[config.mk]
export PLATFORM = asap7
export DESIGN_NAME = spi_frame_rx
export DESIGN_NICKNAME = d
export VERILOG_FILES = /design/src/rtl/spi_frame_rx.sv
export SDC_FILE = /design/constraint.sdc
export NUM_CORES = 1
export LEC_CHECK = 0
export BUFFER_PORTS_ARGS = -buffer_cell BUFx2_ASAP7_75t_R
export CAP_MARGIN = 10
export CORE_MARGIN = 1
export CORE_UTILIZATION = 60
export CORNER = TC
export CTS_CLUSTER_DIAMETER = 15
export DETAILED_ROUTE_END_ITERATION = 10
export PLACE_DENSITY = 0.81
export SYNTH_ARGS = -nofsm -noshare
export SYNTH_HDL_FRONTEND = slang
export SYNTH_SLANG_ARGS = --single-unit
[constraint.sdc]
# times in ps, capacitances in fF
create_clock -name clk -period 980 [get_ports clk]
set_clock_uncertainty 5 [all_clocks]
set_input_delay 98 -clock clk [delete_from_list [all_inputs] [get_ports clk]]
set_output_delay 98 -clock clk [all_outputs]
set_load 5 [all_outputs]
[src/rtl/spi_frame_rx.sv]
// SPI-slave (mode 0) frame receiver: header, three payload words and an XOR checksum.
// A good frame updates buffer_2/buffer_3/reff together; bad or aborted frames are counted.
module spi_frame_rx #(
   parameter int                   DW          = 14,
   parameter int                   WORD_BITS   = 16,
   parameter logic [WORD_BITS-1:0] HEADER      = 16'hA5A5,
   parameter int                   SYNC_STAGES = 2,
   parameter int                   TIMEOUT     = 4095
) (
   input  logic          clk,
   input  logic          rst,
   input  logic          sck,
   input  logic          cs,
   input  logic          mosi,
   output logic [DW-1:0] buffer_2,
   output logic [DW-1:0] buffer_3,
   output logic [DW-1:0] reff,
   output logic          head_flag,
   output logic          frame_err,
   output logic [7:0]    err_cnt
);

   localparam int                BC_W     = $clog2(WORD_BITS);
   localparam int                TO_W     = $clog2(TIMEOUT + 1);
   localparam logic [BC_W-1:0]   BIT_LAST = BC_W'(WORD_BITS - 1);
   localparam logic [TO_W-1:0]   TO_LAST  = TO_W'(TIMEOUT - 1);

   typedef enum logic [2:0] {IDLE, HDR, PAY, CHK, WAIT_CS} state_t;

   state_t                 state_r;
   logic [SYNC_STAGES-1:0] sck_sync_r, cs_sync_r, mosi_sync_r;
   logic                   sck_prev_r, cs_prev_r;
   logic [WORD_BITS-2:0]   sreg_r;
   logic [BC_W-1:0]        bit_cnt_r;
   logic [1:0]             word_cnt_r;
   logic [TO_W-1:0]        to_cnt_r;
   logic [WORD_BITS-1:0]   pay0_r, pay1_r, pay2_r;
   logic                   bad_r;

   logic                   sck_s, cs_s, mosi_s;
   logic                   sck_rise_s, cs_fall_s, cs_rise_s;
   logic [WORD_BITS-1:0]   word_s, xor_s;
   logic                   word_done_s, hi_bad_s;

   function automatic logic [7:0] sat_inc(input logic [7:0] v);
      return (v == 8'hFF) ? v : v + 8'd1;
   endfunction

   assign sck_s       = sck_sync_r[SYNC_STAGES-1];
   assign cs_s        = cs_sync_r[SYNC_STAGES-1];
   assign mosi_s      = mosi_sync_r[SYNC_STAGES-1];
   assign sck_rise_s  = sck_s & ~sck_prev_r;
   assign cs_fall_s   = ~cs_s & cs_prev_r;
   assign cs_rise_s   = cs_s & ~cs_prev_r;
   assign word_s      = {sreg_r, mosi_s};
   assign word_done_s = sck_rise_s && (bit_cnt_r == BIT_LAST);
   assign hi_bad_s    = |word_s[WORD_BITS-1:DW];
   assign xor_s       = pay0_r ^ pay1_r ^ pay2_r;

   // Pin synchronizers; cs resets low so a frame already in progress is not picked up mid-way.
   always_ff @(posedge clk or posedge rst) begin
      if (rst) begin
         sck_sync_r  <= '0;
         cs_sync_r   <= '0;
         mosi_sync_r <= '0;
         sck_prev_r  <= 1'b0;
         cs_prev_r   <= 1'b0;
      end else begin
         sck_sync_r  <= {sck_sync_r[SYNC_STAGES-2:0], sck};
         cs_sync_r   <= {cs_sync_r[SYNC_STAGES-2:0], cs};
         mosi_sync_r <= {mosi_sync_r[SYNC_STAGES-2:0], mosi};
         sck_prev_r  <= sck_s;
         cs_prev_r   <= cs_s;
      end
   end

   // Frame FSM with shift register, counters, staging and registered outputs.
   always_ff @(posedge clk or posedge rst) begin
      if (rst) begin
         state_r    <= IDLE;
         sreg_r     <= '0;
         bit_cnt_r  <= '0;
         word_cnt_r <= 2'd0;
         to_cnt_r   <= '0;
         pay0_r     <= '0;
         pay1_r     <= '0;
         pay2_r     <= '0;
         bad_r      <= 1'b0;
         buffer_2   <= '0;
         buffer_3   <= '0;
         reff       <= '0;
         head_flag  <= 1'b0;
         frame_err  <= 1'b0;
         err_cnt    <= 8'd0;
      end else begin
         head_flag <= 1'b0;
         frame_err <= 1'b0;
         case (state_r)
            IDLE: begin
               if (cs_fall_s) begin
                  state_r    <= HDR;
                  bit_cnt_r  <= '0;
                  word_cnt_r <= 2'd0;
                  to_cnt_r   <= '0;
                  bad_r      <= 1'b0;
               end else begin
                  state_r <= IDLE;
               end
            end
            HDR, PAY, CHK: begin
               if (cs_rise_s) begin
                  if (state_r != HDR) begin
                     frame_err <= 1'b1;
                     err_cnt   <= sat_inc(err_cnt);
                  end else begin
                     frame_err <= 1'b0;
                  end
                  state_r <= IDLE;
               end else if (sck_rise_s) begin
                  sreg_r    <= word_s[WORD_BITS-2:0];
                  to_cnt_r  <= '0;
                  bit_cnt_r <= word_done_s ? '0 : bit_cnt_r + 1'b1;
                  if (word_done_s) begin
                     case (state_r)
                        HDR: state_r <= (word_s == HEADER) ? PAY : WAIT_CS;
                        PAY: begin
                           case (word_cnt_r)
                              2'd0:    pay0_r <= word_s;
                              2'd1:    pay1_r <= word_s;
                              default: pay2_r <= word_s;
                           endcase
                           if (hi_bad_s) bad_r <= 1'b1;
                           word_cnt_r <= word_cnt_r + 2'd1;
                           state_r    <= (word_cnt_r == 2'd2) ? CHK : PAY;
                        end
                        CHK: begin
                           if (word_s == xor_s && !bad_r) begin
                              buffer_2  <= pay0_r[DW-1:0];
                              buffer_3  <= pay1_r[DW-1:0];
                              reff      <= pay2_r[DW-1:0];
                              head_flag <= 1'b1;
                           end else begin
                              frame_err <= 1'b1;
                              err_cnt   <= sat_inc(err_cnt);
                           end
                           state_r <= WAIT_CS;
                        end
                        default: state_r <= IDLE;
                     endcase
                  end
               end else if (to_cnt_r == TO_LAST) begin
                  frame_err <= 1'b1;
                  err_cnt   <= sat_inc(err_cnt);
                  state_r   <= WAIT_CS;
               end else begin
                  to_cnt_r <= to_cnt_r + 1'b1;
               end
            end
            WAIT_CS: state_r <= cs_rise_s ? IDLE : WAIT_CS;
            default: state_r <= IDLE;
         endcase
      end
   end

endmodule

==> impl_metrics.py, run 1 <==
metrics = {
    "setup_path": {
        "required_ps": 1038,
        "r2r_cells": 6,
        "reg2reg_from": "sreg_r[10]",
        "worst_ep_arrival_time_ps": 494,
        "crit_type": "register to register",
        "start_kind": "register",
        "timing.rr.end": "buffer_3[6]",
        "cp-end-kind": "register",
        "reg2reg_slack_ps": 545,
        "path_max_fanout": 84,
    },
    "logic_synthesis": {
        "yosysTopAreaCell": "DFFASRHQNx1",
        "synth_common_cells": "145 x DFFASRHQNx1, 81 x NAND2x1, 74 x INVx1, 69 x OA21x2, 47 x AOI21x1",
        "ys_types": 32,
        "yosys-top-cells-area": "DFFASRHQNx1 52%, NAND2x1 6.7%, OA21x2 6.6%",
        "synth_area_um2": 106,
        "synth.avg_cell_area_um2": 0.161,
        "yosysMostFrequentCell": "DFFASRHQNx1",
        "synth_seq_cells": 145,
        "synth_cells": 659,
        "yosysTopAreaCellShare_pct": 51.8,
        "seq_area_frac_synth_pct": 51.8,
        "synth-async-reset-ratio_pct": 100,
        "synth_flop_cell": "DFFASRHQNx1",
        "synth_warnings": 1,
    },
    "clocking": {
        "clk_pin_slew_ps": 15,
        "cts_tree": "done",
        "cts_resized": 0,
        "cts.sinks": 145,
        "h-tree-depth": 4,
        "cts_max_path_buffers": 2,
        "cts_buffers": 17,
        "hold_buffers": 0,
        "clk_latency_ps": 85,
        "clockRootBuffer": "BUFx4",
        "cts_setup_buffers": 0,
    },
    "cells_and_area": {
        "nets": 846,
        "drive_above_1_share_pct": 29.1,
        "n_antenna_cell": 0,
        "fill_cells": 809,
        "area_growth_pct": 13.3,
    },
    "timing": {
        "tightest_slew_ps": 218,
        "maxSlewHeadroom_pct": 31.8,
        "hold_viol": 0,
        "drv_slew": 0,
        "fin_tns_setup_ps": 0,
        "setup_viol": 0,
        "period_needed_ps": 435,
        "hold_slack_ps": 9.91,
        "rsz0062_at_grt": "false",
        "worst_slack_ps": 545,
        "finalCritPeriodShare_pct": 44.4,
        "max_clock_freq_mhz": 2300,
    },
    "routing": {
        "avgRoutedWirePerCell_um": 1.96,
        "ant_nets": 0,
        "route.m3.wl_um": 926,
        "m2_length_um": 646,
        "firstDrtPassIters": 4,
        "vias_per_cell": 6.83,
        "wirelength_um": 1860,
        "routed-via-count": 6482,
        "drt_iter0_drc": 166,
        "drc_errors": 0,
        "wl_m4_um": 229,
    },
    "worst_hold_path": {
        "hold_depth": 1,
        "hold_path_class": "input port to register",
        "whs_endpoint": "mosi_sync_r[0]",
        "hp-start": "mosi",
    },
    "outcome": {
        "status": "finished clean",
    },
    "die": {
        "start_util_pct": 61.9,
        "ios": 57,
        "die_h_um": 15.3,
        "core-area_um2": 171,
        "std_cell_rows": 48,
        "dieArea_um2": 234,
        "die_width_um": 15.3,
    },
    "place": {
        "port_buffers": 56,
        "dp_slack_ps": 558,
        "gp_congestion": 0.579,
        "dpl.hpwl_um": 1300,
    },
    "power": {
        "power_density_nw_per_um2": 3630,
        "irDropWorstVdd_mv": 1.61,
        "leakagePower_uw": 0.0899,
        "p_total_uw": 436,
    },
    "grt": {
        "grtUsageTotal_pct": 10.2,
        "grt_max_degree": 85,
        "grt_pass1_vias": 5994,
        "grt_remaining_overflow": 0,
        "grt_first_pass_wirelength_um": 3020,
    },
    "run": {
        "cap_violations": 0,
    },
}
flip-flops by register name (all words and copies together) (netlist names), 2 cells and up:
name	cells
pay0_r	16
pay1_r	16
pay2_r	16
sreg_r	15
buffer_2	14
buffer_3	14
reff	14
to_cnt_r	12
err_cnt	8
bit_cnt_r	4
state_r	3
cs_sync_r	2
mosi_sync_r	2
sck_sync_r	2
word_cnt_r	2
kinds of logic (layout without fill, tap and decap cells):
kind of cell | count (synthesis) | in the layout | share of synthesized area, %
simple gates | 205 | 205 | 17.8
compound gates | 138 | 138 | 14.2
flops | 145 | 145 | 51.8
buf+inv | 113 | 163 | 7.29
other cells | 1 | 145 | 0.0412
xor+xnor | 57 | 57 | 8.89
metrics by stage:
stage | utilization (%) | cell area [um^2] | std cells
floorplan | - | 112 | 803
global placement | 67.0 | 115 | 918
detailed placement | 67.0 | 115 | 918
CTS | 70.1 | 120 | 949
global route | 70.1 | 120 | 949
finish | 70.1 | 120 | 949
final cells by class:
cell class,instances,area (um^2),share of cell area (%)
tie cells,145,6.34,5.28
multi-input cells,400,43.3,36.1
clock buffers,25,4.62,3.85
repair buffers,58,4.26,3.54
inverters,74,3.28,2.73
flip-flops and latches,145,55.0,45.8
clock inverters,6,0.539,0.449
well taps,96,2.80,2.33
report_power, final:
part	switching [uW]	internal, uW	leakage (uW)
Clock	67.5	98.2	0.00738
Sequential	34.5	137	0.0217
Combinational	54.4	44.3	0.0608
critical path, cell delays in order (launching register included):
cell,delay (ps)
DFFASRHQNx1,91
XNOR2x1,36
XNOR2x1,28
AND4x1,34
AND5x2,47
AND3x4,94
OA21x2,49
placed cells by master (no fill, tap or decap):
| cell | count |
|---|---|
| AND4x1 | 5 |
| TIEHIx1 | 145 |
| AND5x1 | 4 |
| AOI211x1 | 1 |
| NOR2x1 | 7 |
| OR3x1 | 14 |
| OA21x2 | 69 |
| BUFx4 | 1 |
| OR5x1 | 3 |
| AO21x1 | 5 |
| AO32x1 | 1 |
| XOR2x1 | 1 |
| AOI21x1 | 47 |
| OR2x2 | 9 |
| BUFx10 | 18 |
| BUFx8 | 4 |
| BUFx3 | 2 |
| OAI21x1 | 11 |
| BUFx2 | 58 |
| INVx3 | 2 |
| INVx4 | 2 |
| XNOR2x2 | 25 |
| XNOR2x1 | 19 |
| INVx5 | 3 |
| XOR2x2 | 12 |
| AND3x4 | 1 |
| INVx1 | 73 |
| AND3x1 | 34 |
| AND2x2 | 37 |
| OR4x1 | 8 |
| AO221x1 | 1 |
| DFFASRHQNx1 | 145 |
| AND5x2 | 2 |
| OA211x2 | 3 |
| NAND2x1 | 81 |
worst max-delay path by stage:
stage,startpoint,end,slack (ps)
2_1_floorplan,rst,bad_r,484
3_3_place_gp,sreg_r[3],reff[10],566
3_5_place_dp,sreg_r[10],buffer_3[6],558
4_1_cts,sreg_r[10],buffer_3[6],556
5_1_grt,sreg_r[10],buffer_3[3],539
6_report,sreg_r[10],buffer_3[6],545
per-layer routing:
metal	share of wire [%]	global-route usage (%)
M3	50	20.1
M6	0	0
M2	35	24.4
M5	2.9	3.11
M7	0	0
M4	12	2.87
Note: power is estimated with default switching activity, not from simulation.
==> run 2: changes to the inputs <==
CORE_UTILIZATION = 55   (was 60)
PLACE_DENSITY = 0.78   (was 0.81)
clock period = 350 ps   (was 980 ps; I/O delays follow)
==> run 2 against run 1 <==
The run now ends with negative hold slack unresolved. Clock power rose to 2.8 times the previous value. Total power rose to 2.9 times the previous value. Count of clock-buffer cells in the layout down 1. Sequential share of layout area down 2.7 points. Sequential power rose to 2.5 times the previous value. Cell area up 6.4%. Critical path depth up 1. Setup slack worse by 540 ps. Register-to-register slack worse by 540 ps. Critical path type unchanged. Largest cell class unchanged.
==> impl_metrics.py, run 2 (synthesized netlist as in run 1, its figures left out) <==
metrics = {
    "setup_path": {
        "reg2reg_slack_ps": 6,
        "crit_buf_inv": 0,
        "reg2reg_from": "pay1_r[13]",
        "path_common_cell": "XNOR2x1",
        "cpPeakStageDelay_ps": 69,
        "cp_top_family": "simple AND/OR/NAND/NOR gates",
        "cp-end-kind": "register",
        "path_max_fanout": 8,
        "required_ps": 407,
        "crit_chain": "XNOR2x1, XNOR2x2, AND4x1, AND5x2, OA211x2, OR5x1, XNOR2x1",
        "r2r_cells": 7,
        "start_kind": "register",
        "critPathSlowestCell": "DFFASRHQNx1",
        "timing.rr.end": "err_cnt[3]",
        "crit_type": "register to register",
        "worst_ep_arrival_time_ps": 401,
    },
    "clocking": {
        "cts_tree": "done",
        "clk_latency_ps": 84,
        "h-tree-depth": 4,
        "cts_resized": 0,
        "clk_pin_slew_ps": 15,
        "cts.sinks": 145,
        "cts_max_path_buffers": 2,
        "clockRootBuffer": "BUFx4",
        "cts_buffers": 17,
    },
    "routing": {
        "wirelength_um": 1940,
        "drt_iter0_drc": 249,
        "avgRoutedWirePerCell_um": 1.87,
        "routed-via-count": 6789,
        "firstDrtPassIters": 4,
        "vias_per_cell": 6.55,
        "ant_nets": 0,
        "drc_errors": 0,
    },
    "grt": {
        "grtUsagem2_pct": 22.1,
        "grt_pass1_vias": 6352,
        "m4_usage_pct": 2.42,
        "grtUsagem3_pct": 21.1,
        "grt_remaining_overflow": 0,
        "grt_first_pass_wirelength_um": 3140,
        "grt_max_degree": 59,
        "grt.busiest_layer": "M2",
        "grtUsageTotal_pct": 9.84,
    },
    "timing": {
        "finalCritPeriodShare_pct": 98.2,
        "tightest_slew_ps": 174,
        "hold_slack_ps": -1.22,
        "period_needed_ps": 344,
        "fin_tns_setup_ps": 0,
        "drv_slew": 0,
        "rsz0062_at_grt": "false",
        "setup_viol": 0,
        "hold_viol": 2,
        "maxSlewHeadroom_pct": 45.6,
        "max_clock_freq_mhz": 2910,
    },
    "cells_and_area": {
        "n_antenna_cell": 0,
        "area_growth_pct": 20.5,
        "nets": 927,
        "top_regs": "pay0_r (16), pay1_r (16), pay2_r (16)",
        "final_util_pct": 67.1,
        "final_cell_mix": "145 x DFFASRHQNx1, 145 x TIEHIx1, 81 x NAND2x1, 73 x INVx1, 71 x BUFx2",
        "fill_cells": 887,
        "drive_above_1_share_pct": 35.2,
    },
    "place": {
        "gp_congestion": 0.573,
        "port_buffers": 56,
        "dpl.hpwl_um": 1440,
    },
    "die": {
        "die_h_um": 15.9,
        "std_cell_rows": 51,
        "dieArea_um2": 252,
        "ios": 57,
        "core-area_um2": 190,
        "start_util_pct": 55.7,
        "die_width_um": 15.9,
    },
    "outcome": {
        "violations": "negative hold slack",
        "status": "finished, violations left",
    },
    "power": {
        "p_total_uw": 1270,
        "power_density_nw_per_um2": 9940,
        "leakagePower_uw": 0.104,
        "irDropWorstVdd_mv": 4.49,
    },
    "run": {
        "cap_violations": 0,
    },
    "worst_hold_path": {
        "hold_path_class": "input port to asynchronous set/reset pin",
    },
}
==> run 2: layout make-up <==
| cell class | count | area (um^2) | area share, % |
|---|---|---|---|
| Clock inverter | 7 | 0.569 | 0.445 |
| Multi-Input combinational cell | 400 | 43.3 | 33.9 |
| Timing Repair Buffer | 139 | 11.8 | 9.22 |
| Tap cell | 102 | 2.97 | 2.33 |
| Inverter | 74 | 3.28 | 2.57 |
| Clock buffer | 24 | 4.55 | 3.56 |
| Tie cell | 145 | 6.34 | 4.96 |
| Sequential cell | 145 | 55.0 | 43.0 |
==> run 2: stage by stage <==
| step | instances | setup slack [ps] | area (um^2) | hold WS (ps) |
|---|---|---|---|---|
| finish | 1036 | 6.17 | 128 | -1.22 |
| global route | 1036 | 1.59 | 128 | 4.49 |
| CTS | 1035 | 8.61 | 128 | 8.20 |
| detailed placement | 990 | 11.5 | 122 | 35.5 |
| global placement | 990 | 14.2 | 122 | 35.4 |
| floorplan | 803 | 7.76 | 112 | 19.6 |
==> run 2: how the worst max path moves through the flow <==
stage / from / endpoint / slack (ps) / cells after the start
after CTS: state_r[0] / to_cnt_r[7] / 9 / 7
after global routing: to_cnt_r[4] / to_cnt_r[7] / 2 / 7
after detailed placement: pay0_r[4] / err_cnt[3] / 12 / 7
after floorplan: pay1_r[9] / err_cnt[3] / 8 / 8
final: pay1_r[13] / err_cnt[3] / 6 / 7
after global placement: pay1_r[9] / err_cnt[3] / 14 / 7
==> run 2: metal layers <==
layer	part of all wire, %	wire (um)	up-vias
M7	0	0	-
M6	0.21	4	0
M5	2.6	50	2
M4	11	211	62
M3	53	1030	451
M2	33	646	3801
M1	-	-	2473
==> run 2: what timing repair did <==
item                       CTS  global route
hold buffers                14             0
hold endpoints to repair    58             0
setup buffers                0             1
setup endpoints to repair    0             1
==> run 2: power by group <==
| group | internal [uW] | switching, uW | leakage, uW | total [uW] |
|---|---|---|---|---|
| Combinational | 167 | 212 | 0.0753 | 379 |
| Sequential | 384 | 46.4 | 0.0217 | 431 |
| Clock | 272 | 188 | 0.00731 | 460 |
| Total | 824 | 446 | 0.104 | 1270 |
==> run 2: worst register-to-register path, stage by stage (launching register included) <==
cell and delay (ps):
DFFASRHQNx1 69, XNOR2x1 30, XNOR2x2 33, AND4x1 34, AND5x2 49, OA211x2 46, OR5x1 34, XNOR2x1 23
